==> config.mk <==
export PLATFORM = asap7
export DESIGN_NAME = control_sequencer_flat
export DESIGN_NICKNAME = d
export VERILOG_FILES = /design/src/rtl/control_sequencer_pkg.sv /design/src/rtl/control_sequencer_if.sv /design/src/rtl/control_sequencer_tstate_counter.sv /design/src/rtl/control_sequencer.sv /design/src/flat_wrapper.sv
export SDC_FILE = /design/constraint.sdc
export NUM_CORES = 1
export LEC_CHECK = 0
export ABC_AREA = 1
export BUFFER_PORTS_ARGS = -buffer_cell BUFx2_ASAP7_75t_R
export CAP_MARGIN = 5
export CORE_ASPECT_RATIO = 1.1
export CORE_MARGIN = 0.75
export CORE_UTILIZATION = 30
export CORNER = TC
export CTS_CLUSTER_SIZE = 24
export DETAILED_ROUTE_END_ITERATION = 16
export GPL_ROUTABILITY_DRIVEN = 1
export SETUP_SLACK_MARGIN = 20.0
export SYNTH_ARGS = -nofsm -noshare
export SYNTH_HDL_FRONTEND = slang
export SYNTH_SLANG_ARGS = --single-unit
export TNS_END_PERCENT = 100
==> constraint.sdc <==
# times in ps, capacitances in fF
create_clock -name clk -period 179 [get_ports clk]
set_clock_uncertainty 5 [all_clocks]
set_input_delay 17.9 -clock clk [delete_from_list [all_inputs] [get_ports clk]]
set_output_delay 17.9 -clock clk [all_outputs]
set_load 1 [all_outputs]
==> src/rtl/control_sequencer_pkg.sv <==
// Shared constants for the microcoded controller: opcode map, T-state
// encodings and bit positions of the packed 16-bit control word.
package cpu_ctrl_pkg;

  localparam logic [3:0] OP_NOP = 4'h0;
  localparam logic [3:0] OP_LDA = 4'h1;
  localparam logic [3:0] OP_ADD = 4'h2;
  localparam logic [3:0] OP_SUB = 4'h3;
  localparam logic [3:0] OP_STA = 4'h4;
  localparam logic [3:0] OP_LDI = 4'h5;
  localparam logic [3:0] OP_JMP = 4'h6;
  localparam logic [3:0] OP_JC  = 4'h7;
  localparam logic [3:0] OP_JZ  = 4'h8;
  localparam logic [3:0] OP_OUT = 4'hE;
  localparam logic [3:0] OP_HLT = 4'hF;

  typedef enum logic [2:0] {
    T0     = 3'd0,
    T1     = 3'd1,
    T2     = 3'd2,
    T3     = 3'd3,
    T4     = 3'd4,
    T_HALT = 3'd5
  } tstate_e;

  localparam int CW_WIDTH = 16;
  typedef logic [CW_WIDTH-1:0] ctrl_word_t;

  localparam int CW_PC_OUT     = 0;
  localparam int CW_PC_INC     = 1;
  localparam int CW_PC_LOAD    = 2;
  localparam int CW_MAR_LOAD   = 3;
  localparam int CW_RAM_OUT    = 4;
  localparam int CW_RAM_WE     = 5;
  localparam int CW_IR_LOAD    = 6;
  localparam int CW_IR_OUT     = 7;
  localparam int CW_A_LOAD     = 8;
  localparam int CW_A_OUT      = 9;
  localparam int CW_B_LOAD     = 10;
  localparam int CW_ALU_OUT    = 11;
  localparam int CW_ALU_SUB    = 12;
  localparam int CW_FLAGS_LOAD = 13;
  localparam int CW_OUT_LOAD   = 14;

endpackage

==> src/rtl/control_sequencer_if.sv <==
// Controller-to-datapath signal bundle: master is the sequencer, slave is
// the register/RAM side that consumes the strobes.
interface control_sequencer_if;
  logic       run;
  logic [3:0] ir_opcode;
  logic       flag_c;
  logic       flag_z;

  logic       pc_out;
  logic       pc_inc;
  logic       pc_load;
  logic       mar_load;
  logic       ram_out;
  logic       ram_we;
  logic       ir_load;
  logic       ir_out;
  logic       a_load;
  logic       a_out;
  logic       b_load;
  logic       alu_out;
  logic       alu_sub;
  logic       flags_load;
  logic       out_load;
  logic       halted;
  logic [2:0] tstate;

  modport master (
    input  run, ir_opcode, flag_c, flag_z,
    output pc_out, pc_inc, pc_load, mar_load, ram_out, ram_we, ir_load,
           ir_out, a_load, a_out, b_load, alu_out, alu_sub, flags_load,
           out_load, halted, tstate
  );

  modport slave (
    output run, ir_opcode, flag_c, flag_z,
    input  pc_out, pc_inc, pc_load, mar_load, ram_out, ram_we, ir_load,
           ir_out, a_load, a_out, b_load, alu_out, alu_sub, flags_load,
           out_load, halted, tstate
  );
endinterface

==> src/rtl/control_sequencer_tstate_counter.sv <==
// T-state register: advances when run=1, wraps to T0 at end of an
// instruction, and parks in T_HALT until reset.
module tstate_counter
  import cpu_ctrl_pkg::*;
(
  input  logic    clk,
  input  logic    reset,
  input  logic    run,
  input  logic    instr_end,
  input  logic    halt_req,
  output tstate_e state
);

  tstate_e state_next;

  // NOTE: sequential state uses non-blocking assignment so every flop
  // samples pre-edge values regardless of process ordering.
  always_ff @(posedge clk or posedge reset) begin
    if (reset) state <= T0;
    else       state <= state_next;
  end

  // NOTE: hold is the default assignment, so no path leaves state_next
  // unassigned and no latch is inferred.
  always_comb begin
    state_next = state;
    if (run && state != T_HALT) begin
      if (halt_req)       state_next = T_HALT;
      else if (instr_end) state_next = T0;
      else begin
        case (state)
          T0:      state_next = T1;
          T1:      state_next = T2;
          T2:      state_next = T3;
          T3:      state_next = T4;
          default: state_next = T0;
        endcase
      end
    end
  end

endmodule

==> src/rtl/control_sequencer.sv <==
// Decodes T-state and opcode into the datapath strobes; strobes are forced
// low while in reset, frozen (run=0) or halted.
module control_sequencer
  import cpu_ctrl_pkg::*;
(
  input  logic                 clk,
  input  logic                 reset,
  control_sequencer_if.master  bus
);

  tstate_e    state;
  logic       instr_end;
  logic       halt_req;
  ctrl_word_t cw;
  ctrl_word_t cw_gated;

  tstate_counter u_tstate (
    .clk       (clk),
    .reset     (reset),
    .run       (bus.run),
    .instr_end (instr_end),
    .halt_req  (halt_req),
    .state     (state)
  );

  always_comb begin
    cw        = '0;
    instr_end = 1'b0;
    halt_req  = 1'b0;
    case (state)
      T0: begin
        cw[CW_PC_OUT]   = 1'b1;
        cw[CW_MAR_LOAD] = 1'b1;
      end
      T1: begin
        cw[CW_RAM_OUT] = 1'b1;
        cw[CW_IR_LOAD] = 1'b1;
        cw[CW_PC_INC]  = 1'b1;
      end
      T2: begin
        case (bus.ir_opcode)
          OP_LDA, OP_ADD, OP_SUB, OP_STA: begin
            cw[CW_IR_OUT]   = 1'b1;
            cw[CW_MAR_LOAD] = 1'b1;
          end
          OP_LDI: begin
            cw[CW_IR_OUT] = 1'b1;
            cw[CW_A_LOAD] = 1'b1;
            instr_end     = 1'b1;
          end
          OP_JMP: begin
            cw[CW_IR_OUT]  = 1'b1;
            cw[CW_PC_LOAD] = 1'b1;
            instr_end      = 1'b1;
          end
          OP_JC: begin
            cw[CW_IR_OUT]  = 1'b1;
            cw[CW_PC_LOAD] = bus.flag_c;
            instr_end      = 1'b1;
          end
          OP_JZ: begin
            cw[CW_IR_OUT]  = 1'b1;
            cw[CW_PC_LOAD] = bus.flag_z;
            instr_end      = 1'b1;
          end
          OP_OUT: begin
            cw[CW_A_OUT]    = 1'b1;
            cw[CW_OUT_LOAD] = 1'b1;
            instr_end       = 1'b1;
          end
          OP_HLT:  halt_req  = 1'b1;
          default: instr_end = 1'b1;
        endcase
      end
      T3: begin
        case (bus.ir_opcode)
          OP_LDA: begin
            cw[CW_RAM_OUT] = 1'b1;
            cw[CW_A_LOAD]  = 1'b1;
            instr_end      = 1'b1;
          end
          OP_ADD, OP_SUB: begin
            cw[CW_RAM_OUT] = 1'b1;
            cw[CW_B_LOAD]  = 1'b1;
          end
          OP_STA: begin
            cw[CW_A_OUT]  = 1'b1;
            cw[CW_RAM_WE] = 1'b1;
            instr_end     = 1'b1;
          end
          default: instr_end = 1'b1;
        endcase
      end
      T4: begin
        if (bus.ir_opcode == OP_ADD || bus.ir_opcode == OP_SUB) begin
          cw[CW_ALU_OUT]    = 1'b1;
          cw[CW_A_LOAD]     = 1'b1;
          cw[CW_FLAGS_LOAD] = 1'b1;
          cw[CW_ALU_SUB]    = (bus.ir_opcode == OP_SUB);
        end
        instr_end = 1'b1;
      end
      default: ;
    endcase
  end

  // Reset gating keeps the T0 fetch strobes quiet while reset is held.
  assign cw_gated = (bus.run && !reset) ? cw : '0;

  assign bus.pc_out     = cw_gated[CW_PC_OUT];
  assign bus.pc_inc     = cw_gated[CW_PC_INC];
  assign bus.pc_load    = cw_gated[CW_PC_LOAD];
  assign bus.mar_load   = cw_gated[CW_MAR_LOAD];
  assign bus.ram_out    = cw_gated[CW_RAM_OUT];
  assign bus.ram_we     = cw_gated[CW_RAM_WE];
  assign bus.ir_load    = cw_gated[CW_IR_LOAD];
  assign bus.ir_out     = cw_gated[CW_IR_OUT];
  assign bus.a_load     = cw_gated[CW_A_LOAD];
  assign bus.a_out      = cw_gated[CW_A_OUT];
  assign bus.b_load     = cw_gated[CW_B_LOAD];
  assign bus.alu_out    = cw_gated[CW_ALU_OUT];
  assign bus.alu_sub    = cw_gated[CW_ALU_SUB];
  assign bus.flags_load = cw_gated[CW_FLAGS_LOAD];
  assign bus.out_load   = cw_gated[CW_OUT_LOAD];
  assign bus.halted     = (state == T_HALT);
  assign bus.tstate     = state;

endmodule

==> src/flat_wrapper.sv <==
// flat-port wrapper written by rule: the top's interface ports become plain ports
module control_sequencer_flat import cpu_ctrl_pkg::*;
  (clk, reset, bus_run, bus_ir_opcode, bus_flag_c, bus_flag_z, bus_pc_out, bus_pc_inc, bus_pc_load, bus_mar_load, bus_ram_out, bus_ram_we, bus_ir_load, bus_ir_out, bus_a_load, bus_a_out, bus_b_load, bus_alu_out, bus_alu_sub, bus_flags_load, bus_out_load, bus_halted, bus_tstate);
  control_sequencer_if bus_i ();
  input  logic clk;
  input  logic reset;
  input wire logic [$bits(bus_i.run)-1:0] bus_run;
  input wire logic [$bits(bus_i.ir_opcode)-1:0] bus_ir_opcode;
  input wire logic [$bits(bus_i.flag_c)-1:0] bus_flag_c;
  input wire logic [$bits(bus_i.flag_z)-1:0] bus_flag_z;
  output wire logic [$bits(bus_i.pc_out)-1:0] bus_pc_out;
  output wire logic [$bits(bus_i.pc_inc)-1:0] bus_pc_inc;
  output wire logic [$bits(bus_i.pc_load)-1:0] bus_pc_load;
  output wire logic [$bits(bus_i.mar_load)-1:0] bus_mar_load;
  output wire logic [$bits(bus_i.ram_out)-1:0] bus_ram_out;
  output wire logic [$bits(bus_i.ram_we)-1:0] bus_ram_we;
  output wire logic [$bits(bus_i.ir_load)-1:0] bus_ir_load;
  output wire logic [$bits(bus_i.ir_out)-1:0] bus_ir_out;
  output wire logic [$bits(bus_i.a_load)-1:0] bus_a_load;
  output wire logic [$bits(bus_i.a_out)-1:0] bus_a_out;
  output wire logic [$bits(bus_i.b_load)-1:0] bus_b_load;
  output wire logic [$bits(bus_i.alu_out)-1:0] bus_alu_out;
  output wire logic [$bits(bus_i.alu_sub)-1:0] bus_alu_sub;
  output wire logic [$bits(bus_i.flags_load)-1:0] bus_flags_load;
  output wire logic [$bits(bus_i.out_load)-1:0] bus_out_load;
  output wire logic [$bits(bus_i.halted)-1:0] bus_halted;
  output wire logic [$bits(bus_i.tstate)-1:0] bus_tstate;
  assign bus_i.run = bus_run;
  assign bus_i.ir_opcode = bus_ir_opcode;
  assign bus_i.flag_c = bus_flag_c;
  assign bus_i.flag_z = bus_flag_z;
  assign bus_pc_out = bus_i.pc_out;
  assign bus_pc_inc = bus_i.pc_inc;
  assign bus_pc_load = bus_i.pc_load;
  assign bus_mar_load = bus_i.mar_load;
  assign bus_ram_out = bus_i.ram_out;
  assign bus_ram_we = bus_i.ram_we;
  assign bus_ir_load = bus_i.ir_load;
  assign bus_ir_out = bus_i.ir_out;
  assign bus_a_load = bus_i.a_load;
  assign bus_a_out = bus_i.a_out;
  assign bus_b_load = bus_i.b_load;
  assign bus_alu_out = bus_i.alu_out;
  assign bus_alu_sub = bus_i.alu_sub;
  assign bus_flags_load = bus_i.flags_load;
  assign bus_out_load = bus_i.out_load;
  assign bus_halted = bus_i.halted;
  assign bus_tstate = bus_i.tstate;
  control_sequencer u_core (.clk(clk), .reset(reset), .bus(bus_i));
endmodule
# --- Word level (Yosys, flattened, before mapping) ---
# Index checks and enable logic that the tools add are counted.
word_totals:
  out_inout_bits: 19
  input_bits: 9
  wordCells: 59
  reg_bits: 3
classes:
  eq_ne: 16
  n_mux: 32
  n_reduce_logical: 10
ops:
  columns: ["cell", "count"]
  rows:
  - ["$mux 1", 20]
  - ["$eq 4x3->1 const B", 4]
  - ["$mux 15", 1]
  - ["$eq 4x4->1 const B", 3]
  - ["$mux 3", 4]
  - ["$pmux 3 s4", 1]
  - ["$pmux 1 s3", 3]
  - ["$eq 4x2->1 const B", 2]
  - ["$reduce_or 8->1", 1]
  - ["$eq 3x2->1 const B", 2]
  - ["$eq 3x3->1 const B", 2]
  - ["$pmux 1 s2", 3]
  - ["$reduce_or 5->1", 1]
  - ["$eq 4x1->1 const B", 1]
  - ["$reduce_or 4->1", 1]
  - ["$eq 3x1->1 const B", 1]
  - ["$logic_not 3->1", 1]
  - ["$ne 3x3->1 const B", 1]
  - ["$reduce_or 3->1", 1]
  - ["$logic_and 1x1->1", 2]
  - ["$reduce_or 2->1", 1]
  - ["$logic_not 1->1", 1]
  - ["$logic_or 1x1->1", 1]

# --- Logic depth before layout (Yosys ltp) ---
# Gate-level depths: netlist (run 1).
logic_depth:
  ltp_word: 6
  ltp_mapped: 7
  depth_no_buf: 6

# --- Modules after synthesis ---
# A second synthesis (run 1) with hierarchy kept.
unflattened:
  hier_cells: 93
  hier_area_um2: 9.842
modules_own_cells:
  columns: ["mod", "seq_area_each_um2", "cells_per_inst", "area_each_um2", "n_inst"]
  rows:
  - ["control_sequencer", 0.000, 67, 6.474, 1]
  - ["tstate_counter", 1.137, 26, 3.368, 1]

# --- Worst setup path before layout (run 1) ---
# No wires, ideal clock.
synth_path:
  path_type: "register to register"
  startpoint: "register u_core.u_tstate.state[2]"
  endpoint: "register u_core.u_tstate.state[0]"
  slack_ps: -21.8
  stages_incl_launch_ff: 7
  required_time_ps: 150.5
  arrival_time_ps: 172.3
  setup_ps: 23.5
  path_buffers: 1
  period_less_slack_ps: 200.8
  path_cell_list: "DFFASRHQNx1 BUFx12f NAND2x1 NOR2x1 OAI21x1 OAI21x1 OAI21x1"
synth_between:
  elab_chain_cells: 4
  elab_cells_between_ends: 12
  classes_between: "eq/ne (5); mux (5); reduce/logical (2)"
synth_lines:
  columns: ["item", "line", "text"]
  rows:
  - ["from (decl)", "control_sequencer_tstate_counter.sv:11", "output tstate_e state"]
  - ["from (signal assigned)", "control_sequencer_tstate_counter.sv:20", "else state <= state_next;"]
  - ["$eq 3x2->1 (tied with other cells)", "control_sequencer_tstate_counter.sv:31, control_sequencer.sv:30", null]
  - ["$pmux 3 s4 / $pmux 1 s3 (equally long branches)", "control_sequencer_tstate_counter.sv:31, control_sequencer.sv:30", null]
  - ["$mux 3", "control_sequencer_tstate_counter.sv:29", "else if (instr_end) state_next = T0;"]
  - ["$mux 3", "control_sequencer_tstate_counter.sv:28", "if (halt_req) state_next = T_HALT;"]
# Several ways; a longest one is shown, not always the timed one.
# A chain may end at the register's enable or synchronous reset.

# --- Worst setup path in the final report (run 1) ---
layout_path:
  startpoint: "register u_core.u_tstate.state[2]"
  endpoint: "output bus_a_out"
layout_between:
  elab_chain_cells: 3
  elab_cells_between_ends: 4
  classes_between: "eq/ne (2); mux (2)"
layout_lines:
  columns: ["item", "line", "text"]
  rows:
  - ["$eq 3x2->1", "control_sequencer.sv:30", "case (state)"]
  - ["$pmux 1 s2 (*)", "control_sequencer.sv:30", null]
  - ["$mux 15 (*)", "control_sequencer.sv:108", "assign cw_gated = (bus.run && !reset) ? cw : '0;"]
  - ["to (decl)", "flat_wrapper.sv:20", "output wire logic [$bits(bus_i.a_out)-1:0] bus_a_out;"]
# Mark *: on every way between the ends. The rest lies on a longest branch, timed or not.

==> results of run 1 <==
## cell families after synthesis
group                  Yosys count  share of synthesized area, %
buffers and inverters           24                          21.0
DFF                              3                          11.0
and+or+nand+nor                 45                          47.5
AOI/OAI and AO/OA               18                          20.1
other                            1                         0.423
## area by class of cell
class | count | share of cell area, %
tap | 44 | 7.41
sequential | 3 | 6.57
timing repair buffer | 59 | 33.4
tie | 3 | 0.758
multi-input combinational | 63 | 43.6
clock buffer | 4 | 1.68
inverter | 17 | 6.57
## critical path, delay by kind of cell (launching register included)
family                 cells  cell delay (ps)
buffers and inverters      4               65
flip-flops                 1               57
AND/OR/NAND/NOR            3               64
## cells in the final DEF, fill, tap and decap left out, types with 6 or more instances in the layout
master / instances
BUFx2: 17
BUFx3: 32
AOI21x1: 6
NAND2x1: 10
BUFx6f: 14
NOR2x2: 6
INVx2: 8
OAI21x1: 8
NOR2x1: 11
## power by group
group / leakage [nW] / total (mW) / internal, mW / switching, mW
logic: 17.7 / 0.295 / 0.148 / 0.146
clock network: 0.273 / 0.0324 / 0.0222 / 0.0102
registers: 0.488 / 0.0331 / 0.0291 / 0.00403
## worst paths after layout
kind                                                from                  endpoint  slack (ps)
worst max-delay path            u_core.u_tstate.state[2]                 bus_a_out         -66
worst min-delay path                               reset  u_core.u_tstate.state[1]           2
worst max register to register  u_core.u_tstate.state[0]  u_core.u_tstate.state[1]         -48
worst min register to register  u_core.u_tstate.state[1]  u_core.u_tstate.state[1]         104
max in group asynchronous                          reset  u_core.u_tstate.state[2]         151
min in group clk                                 bus_run  u_core.u_tstate.state[2]          22
## metrics by stage
stage | area [µm²] | power, mW | setup TNS, ps | setup WS (ps) | cells
floorplan | 10.6 | 0.201 | -138 | -16.9 | 93
global placement | 15.4 | 0.275 | -430 | -32.5 | 184
detailed placement | 15.4 | 0.277 | -462 | -31.8 | 184
CTS | 16.8 | 0.344 | -1071 | -65.6 | 191
global route | 17.3 | 0.377 | -1280 | -73.5 | 193
finish | 17.3 | 0.360 | -1096 | -65.7 | 193
## layer usage
layer / GRT usage (%) / vias up / part of all wire (%)
M2: 9.65 / 449 / 33
M5: 2.23 / 0 / 4.1
M1: - / 385 / -
M6: 0 / 0 / 0
M7: 0 / - / 0
M4: 2.33 / 17 / 6.4
M3: 13.3 / 31 / 56
## timing repair
item                                    in CTS  in global routing
gates cloned                                 0                  0
resized for setup                           27                  6
endpoints found under the setup margin      22                 22
pin swaps                                    9                  7
endpoints found under the hold margin        3                  0
setup buffers                                2                  2
hold buffers                                 1                  0
==> out/qor.yml, run 1 <==
fin_crit_sh_pct: 137
ff2ff_path_depth: 9
vias_per_cell: 4.57
yosys_warnings: 1
yosysMostFrequentCell: "NOR2x1"
slew_headroom_pct: 87.2
peakVddDrop_v: 0.0114
crit_slowest_cell: "DFFASRHQNx1"
hpwlAfterDp_um: 201
antenna_left: 0
drtPass1Iterations: 2
grt.total_usage_pct: 5.73
ys_seq_area_share_pct: 11.0
fillers: 207
path_clk_slew_ps: 9
cts-root-buf: "BUFx2"
start_util_pct: 31.3
port_buffers: 27
cts_max_level: 1
hold_violations: 0
cts_buffer_depth: 2
grt_pass1_wl_um: 385
synth_top_cell_by_area: "NOR2x1"
num_antenna_cells: 0
wl_m3_um: 123
netlist.area_leader.share_pct: 12.7
power.density_mw_per_mm2: 20800
num_vias: 882
grt_max_degree: 6
layout.nets: 159
reg_top3: "u_core.u_tstate.state x3"
die_x_um: 7.10
synth.area.top_cells: "NOR2x1 (13%), DFFASRHQNx1 (11%), NAND2x1 (10%)"
fin_crit_ps: 245
tightest_slew_ps: 41.1
design.die.area_um2: 54.4
p_leak_nw: 18.5
globalplace.congestion: 0.476
cp.arrival_ps: 222
finalSetupViolCount: 22
m2Wirelength_um: 73
cp_max_fo: 5
max_cap_violations: 0
ioPinCount: 28
crit_path_max_incr_delay_ps: 57
cp.required_ps: 156
synth.distinct_cells: 29
min_path_type: "input port to asynchronous set/reset pin"
top_register: "u_core.u_tstate.state"
outcome: "finished with violations"
rsz0062_at_grt: "true"
grt-ovfl-total: 0
synth_common_cells: "NOR2x1 (15), NAND2x1 (12), OAI21x1 (8)"
crit_path_end_kind: "output pin"
drc: 0
ff_latch_area_um2: 1.14
fp.dieH_um: 7.66
slew_viol_final: 0
clock-sinks: 3
design.core.area_um2: 33.0
dr_wl_m4_um: 14
drive_gt1_share_pct: 67.1
fp-row-count: 22
numCtsBuffers: 3
clock_latency_ps: 34
synthArstFlopShare_pct: 100
ys_seq_elements: 3
largest_register_ffs: 3
avgRoutedWirePerCell_um: 1.14
postLayoutCoreUtil_pct: 52.4
synthCells: 91
syn_area_um2: 10.4
multi_input_area_um2: 7.54
violations: "negative setup slack"
syn_area_per_cell_um2: 0.114
crit_chain: "BUFx6f -> INVx11 -> NOR3x2 -> INVx2 -> OR3x2 -> NAND2x2 -> BUFx3"
hold_ws_ps: 2.45
synth_ff_type: "DFFASRHQNx1"
syn_to_final_growth_pct: 67.2
cts_tree: "done"
path_class: "register to output pin"
grt_pass1_vias: 947
drt-total-wl_um: 220
fmax_ghz: 4.09
setup_slack_ps: -65.7
drt_iter0_drc: 2
critPathLaunchType: "register"
Power figures use the tool's default switching activity.
==> inputs of run 2 (changes only) <==
--- a/config.mk
+++ b/config.mk
@@ -8,7 +8,7 @@
 export ABC_AREA = 1
 export BUFFER_PORTS_ARGS = -buffer_cell BUFx2_ASAP7_75t_R
 export CAP_MARGIN = 5
-export CORE_ASPECT_RATIO = 1.1
+export CORE_ASPECT_RATIO = 0.7
 export CORE_MARGIN = 0.75
 export CORE_UTILIZATION = 30
 export CORNER = TC
==> run 2 against run 1 <==
  * The flow still finishes with violations (negative setup slack)
  * Utilization is 3.5 points higher
  * Critical path type unchanged
  * Sequential power about the same
  * Maximum frequency decreased by 1.4%
  * Sequential cell count did not move
  * Critical endpoint unchanged
  * Worst setup slack worse by 3.4 ps
  * Clock power is 4% higher
  * Final cell count decreased by 3.1%
==> out/qor.yml, run 2 (synthesis results as in run 1) <==
ff2ff_path_depth: 9  # unchanged
path_class: "register to output pin"
cp.arrival_ps: 225  # +3 ps
p_leak_nw: 20.0  # +8.5%
drt_iter0_drc: 8  # +6
timing.reg2reg.setup_slack_ps: -58  # -9 ps
avgRoutedWirePerCell_um: 1.27  # +11%
cts_tree: "done"
gr-usage-m3_pct: 11.3  # -2.0 points
peakVddDrop_v: 0.00587  # -48%
tightest_slew_ps: 40.1  # -0.929 ps
power.density_mw_per_mm2: 22500  # +8.3%
port_buffers: 27  # unchanged
drt-total-wl_um: 237  # +7.7%
globalplace.congestion: 0.483  # +1.5%
reg_top3: "u_core.u_tstate.state x3"
outcome: "finished with violations"
antenna_left: 0  # unchanged
drive_gt1_share_pct: 68.6  # +1.5 points
cp.required_ps: 156  # about the same
reg2reg_from: "u_core.u_tstate.state[1]"
ioPinCount: 28  # unchanged
num_vias: 967  # +9.6%
min_path_type: "input port to asynchronous set/reset pin"
grt_pass1_wl_um: 392  # +1.8%
fillers: 159  # -23%
drtPass1Iterations: 2  # unchanged
use_m4_pct: 2.20  # -0.13 points
cts_max_level: 1  # unchanged
hold_ws_ps: 0.393  # -2.06 ps
hpwlAfterDp_um: 188  # -6.4%
die_x_um: 8.52  # +20%
cts-root-buf: "BUFx2"
cp_max_fo: 6  # +1
path_clk_slew_ps: 11  # about the same
final_area_um2: 17.9  # +3.3%
fin_crit_ps: 248  # +3.41 ps
cts_buffer_depth: 2  # unchanged
vias_per_cell: 5.17  # +13%
final_common_cell: "BUFx3"
ff_latch_area_um2: 1.14  # unchanged
hold_violations: 0  # unchanged
grt-ovfl-total: 0  # unchanged
grt.total_usage_pct: 5.59  # -0.15 points
critPathLaunchType: "register"
dpl_cell_area_um2: 14.9  # -3.0%
finalSetupViolCount: 22  # unchanged
design.die.area_um2: 54.6  # +0.48%
syn_to_final_growth_pct: 72.7
fmax_ghz: 4.03  # -1.4%
postLayoutCoreUtil_pct: 55.9  # +3.5 points
rsz0062_at_grt: "true"
grt_pass1_vias: 987  # +4.2%
timing.rr.end: "u_core.u_tstate.state[1]"
top_usage_layer: "M2"
clock-sinks: 3  # unchanged
grt_max_degree: 7  # +1
design.core.area_um2: 32.0  # -3.2%
num_antenna_cells: 0  # unchanged
slew_viol_final: 0  # unchanged
setup_slack_ps: -69.1  # -3.41 ps
slew_headroom_pct: 87.5  # +0.29 points
layout_common_cells: "BUFx3 (31), BUFx6f (21), BUFx2 (15), NAND2x1 (10), NOR2x1 (10)"
drc: 0  # unchanged
start_util_pct: 32.4  # +1.0 points
max_cap_violations: 0  # unchanged
numCtsBuffers: 3  # unchanged
fin_crit_sh_pct: 139  # +1.9 points
clock_latency_ps: 35  # about the same
top_register: "u_core.u_tstate.state"
multi_input_area_um2: 7.60  # +0.77%
fp-row-count: 17  # -23%
largest_register_ffs: 3  # unchanged
crit_path_end_kind: "output pin"
fp.dieH_um: 6.41  # -16%
layout.nets: 163  # +2.5%
violations: "negative setup slack"
use_m2_pct: 12.5  # +2.8 points
-- run 2: where the power goes --
part	leakage (nW)	switching [mW]	total, mW	internal [mW]
clock network	0.273	0.0114	0.0336	0.0223
logic	19.3	0.157	0.336	0.179
registers	0.488	0.00404	0.0331	0.0291
-- run 2: stage by stage --
stage,total power [mW],setup WS [ps],instances,setup TNS (ps)
after floorplan,0.201,-16.9,93,-138
after global routing,0.420,-75.8,187,-1339
after detailed placement,0.267,-36.2,172,-498
after CTS,0.371,-69.3,182,-1120
after global placement,0.265,-30.8,172,-409
final,0.403,-69.1,187,-1171
-- run 2: area by class of cell --
cell class	instances	area share, %
sequential	3	6.36
clock buffer	4	1.63
inverter	17	6.44
tie	3	0.734
timing repair buffer	63	36.8
tap	34	5.55
multi-input combinational	63	42.5
-- run 2: worst max path at each step --
stage                             startpoint           to  cells after the start
detailed placement  u_core.u_tstate.state[2]  bus_alu_sub                      6
global route        u_core.u_tstate.state[2]    bus_a_out                      7
global placement    u_core.u_tstate.state[2]  bus_alu_sub                      6
floorplan           u_core.u_tstate.state[2]    bus_a_out                      6
CTS                 u_core.u_tstate.state[2]   bus_b_load                      7
finish              u_core.u_tstate.state[2]    bus_a_out                      7
-- run 2: what timing repair did --
action                                  CTS  global route
endpoints found under the hold margin     3             0
pin swaps                                 6             9
gates resized for setup                  39             5
hold buffers                              1             0
setup buffers                             5             5
endpoints found under the setup margin   22            22
-- run 2: metal layers --
layer  wire [µm]  share of wire (%)
M7             0                  0
M6             0                  0
M5             7                3.0
M4            23                9.7
M3           113                 48
M2            92                 39
-- run 2: critical path: stages, from the launching register on --
cell         delay [ps]
DFFASRHQNx1          57
BUFx6f               28
INVx11                9
NOR3x2               12
INVx2                10
OR3x2                39
NAND2x2              12
BUFx3                17
==> inputs of run 3 (changes only) <==
--- a/config.mk
+++ b/config.mk
@@ -10,7 +10,7 @@
 export CAP_MARGIN = 5
 export CORE_ASPECT_RATIO = 0.7
 export CORE_MARGIN = 0.75
-export CORE_UTILIZATION = 30
+export CORE_UTILIZATION = 37
 export CORNER = TC
 export CTS_CLUSTER_SIZE = 24
 export DETAILED_ROUTE_END_ITERATION = 16
==> run 3 against run 2 <==
  * The flow still finishes with violations (negative setup slack)
  * Routed wire length shrank 6.3%
  * Clock-buffer cell count is the same
  * Via count shrank 4.0%
  * Clock power shrank 2%
  * Global-route usage grew 0.84 points
  * Final cell count shrank 2.7%
  * Sequential share of layout area grew 0.36 points
  * Worst setup slack gained 4.1 ps
  * Final area shrank 5.4%
  * Sequential power is essentially flat
  * Register-to-register slack gained 16 ps
  * Largest cell class unchanged
  * Highest routed layer unchanged
==> out/qor.yml, run 3 (synthesis results as in run 1) <==
grt.total_usage_pct: 6.43  # +0.84 points
critPathLaunchType: "register"
cp.required_ps: 156  # about the same
switching_power_mw: 0.158  # -8.3%
cp.depth: 7  # unchanged
reg_top3: "u_core.u_tstate.state x3"
crit_path_end_kind: "output pin"
start_util_pct: 38.3  # +5.9 points
vias_per_cell: 5.10  # -1.4%
postLayoutCoreUtil_pct: 62.5  # +6.6 points
final_common_cell: "BUFx3"
crit_slowest_cell: "DFFASRHQNx1"
die_x_um: 7.82  # -8.2%
power.density_mw_per_mm2: 21100  # -6.2%
crit_path_max_incr_delay_ps: 56  # about the same
grt_pass1_vias: 959  # -2.8%
hpwlAfterDp_um: 196  # +4.1%
ioPinCount: 28  # unchanged
drt-total-wl_um: 222  # -6.3%
cp.arrival_ps: 221  # -4 ps
path_clk_slew_ps: 11  # about the same
fmax_ghz: 4.10  # +1.7%
num_antenna_cells: 0  # unchanged
min_path_type: "input port to asynchronous set/reset pin"
clock-sinks: 3  # unchanged
fp.dieH_um: 5.93  # -7.6%
largest_register_ffs: 3  # unchanged
critPathTopFamily: "buffers and inverters"
rsz0062_at_grt: "true"
antenna_left: 0  # unchanged
ff_latch_area_um2: 1.14  # unchanged
grt-ovfl-total: 0  # unchanged
finalSetupTns_ps: -1028  # +143 ps
hold_ws_ps: 1.87  # +1.47 ps
fin_crit_ps: 244  # -4.09 ps
clock_latency_ps: 34  # about the same
internal-power_mw: 0.199  # -14%
cts_buffer_depth: 2  # unchanged
layout_common_cells: "BUFx3 (33), BUFx2 (18), BUFx6f (13), NOR2x1 (12), NAND2x1 (10)"
seq_power_share_pct: 9.3  # +1.1 points
slew_viol_final: 0  # unchanged
grt_pass1_wl_um: 382  # -2.6%
syn_to_final_growth_pct: 63.4
max_cap_violations: 0  # unchanged
violations: "negative setup slack"
clkPwrFrac_pct: 9.2  # +0.9 points
layout.nets: 160  # -1.8%
setup_slack_ps: -65.0  # +4.09 ps
port_buffers: 27  # unchanged
design.die.area_um2: 46.3  # -15%
hold_violations: 0  # unchanged
outcome: "finished with violations"
dp_cells: 171  # -0.58%
drive_gt1_share_pct: 66.7  # -2.0 points
num_vias: 928  # -4.0%
drc: 0  # unchanged
avgRoutedWirePerCell_um: 1.22  # -3.8%
combPwrFrac_pct: 81.6  # -1.8 points
top_register: "u_core.u_tstate.state"
grt_max_degree: 7  # unchanged
fp-row-count: 16  # -1
tightest_slew_ps: 42.5  # +2.38 ps
design.core.area_um2: 27.1  # -15%
multi_input_area_um2: 7.48  # -1.5%
globalplace.congestion: 0.499  # +3.4%
place_ws_ps: -33.2  # +2.95 ps
cts_max_level: 1  # unchanged
drt_iter0_drc: 0  # -8
final_cell_count_no_fill: 182  # -2.7%
fillers: 158  # -0.63%
ff2ff_path_depth: 8  # -1
path_buf_inv: 4  # unchanged
fin_crit_sh_pct: 136  # -2.3 points
numCtsBuffers: 3  # unchanged
power.share.switching_pct: 44.3  # +1.4 points
p_leak_nw: 18.5  # -7.5%
cp_max_fo: 5  # -1
path_class: "register to output pin"
cts-root-buf: "BUFx2"
peakVddDrop_v: 0.00581  # -0.93%
cts_tree: "done"
slew_headroom_pct: 86.7  # -0.74 points
finalSetupViolCount: 22  # unchanged
drtPass1Iterations: 1  # -1
crit_chain: "BUFx6f -> INVx11 -> NOR3x2 -> INVx2 -> OR3x2 -> NAND2x2 -> BUFx3"
[run 3: cell types whose count changed in the layout (fill, tap and decap cells not counted)]
| cell | previous run | this run |
|---|---|---|
| NOR2x2 | 7 | 5 |
| INVx5 | 2 | 1 |
| BUFx2 | 15 | 18 |
| BUFx6f | 21 | 13 |
| INVx4 | 0 | 1 |
| NOR2x1 | 10 | 12 |
| BUFx3 | 31 | 33 |
[run 3: worst reg2reg max path: cells and delay by family, from the launching register on]
kind,cells,stage delay [ps]
compound gates,3,43
buf+inv,4,82
flops,1,59
simple gates,1,14
[run 3: routing by layer]
| layer | wire length [µm] | vias to the layer above | GRT usage [%] |
|---|---|---|---|
| M7 | 0 | - | 0 |
| M6 | 0 | 0 | 0 |
| M5 | 9 | 0 | 1.96 |
| M4 | 18 | 18 | 1.76 |
| M3 | 100 | 53 | 12.6 |
| M2 | 94 | 470 | 15.0 |
| M1 | - | 387 | - |
[run 3: metrics by stage]
| step | power, mW | area (µm²) |
|---|---|---|
| floorplan | 0.201 | 10.6 |
| global placement | 0.265 | 14.9 |
| detailed placement | 0.266 | 14.9 |
| CTS | 0.347 | 16.6 |
| global route | 0.371 | 16.9 |
| finish | 0.357 | 16.9 |
[run 3: power by group through the flow]
| stage | logic (mW) | registers, mW | clock network, mW |
|---|---|---|---|
| floorplan | 0.168 | 0.0332 | 0 |
| global placement | 0.232 | 0.0333 | 0 |
| detailed placement | 0.233 | 0.0334 | 0 |
| CTS | 0.281 | 0.0332 | 0.0323 |
| global route | 0.304 | 0.0334 | 0.0336 |
| finish | 0.292 | 0.0331 | 0.0328 |
[run 3: layout make-up]
type | instances | share of cell area (%)
inverter | 17 | 6.72
tap | 32 | 5.52
timing repair buffer | 60 | 34.3
sequential | 3 | 6.72
clock buffer | 4 | 1.72
tie | 3 | 0.776
multi-input combinational | 63 | 44.2
[run 3: final timing paths]
kind                                          startpoint                       end  slack [ps]
worst max-delay path            u_core.u_tstate.state[2]                 bus_a_out         -65
worst min-delay path                               reset  u_core.u_tstate.state[1]           2
worst max register to register  u_core.u_tstate.state[1]  u_core.u_tstate.state[1]         -41
worst min register to register  u_core.u_tstate.state[1]  u_core.u_tstate.state[1]         104
max in group asynchronous                          reset  u_core.u_tstate.state[2]         151
min in group clk                                 bus_run  u_core.u_tstate.state[1]          11
[run 3: what timing repair did]
item	CTS	global route
pin swaps	6	5
hold endpoints to repair	3	0
setup buffers	4	2
hold buffers	1	0
resized for setup	26	3
endpoints found under the setup margin	22	22
gates cloned	0	0
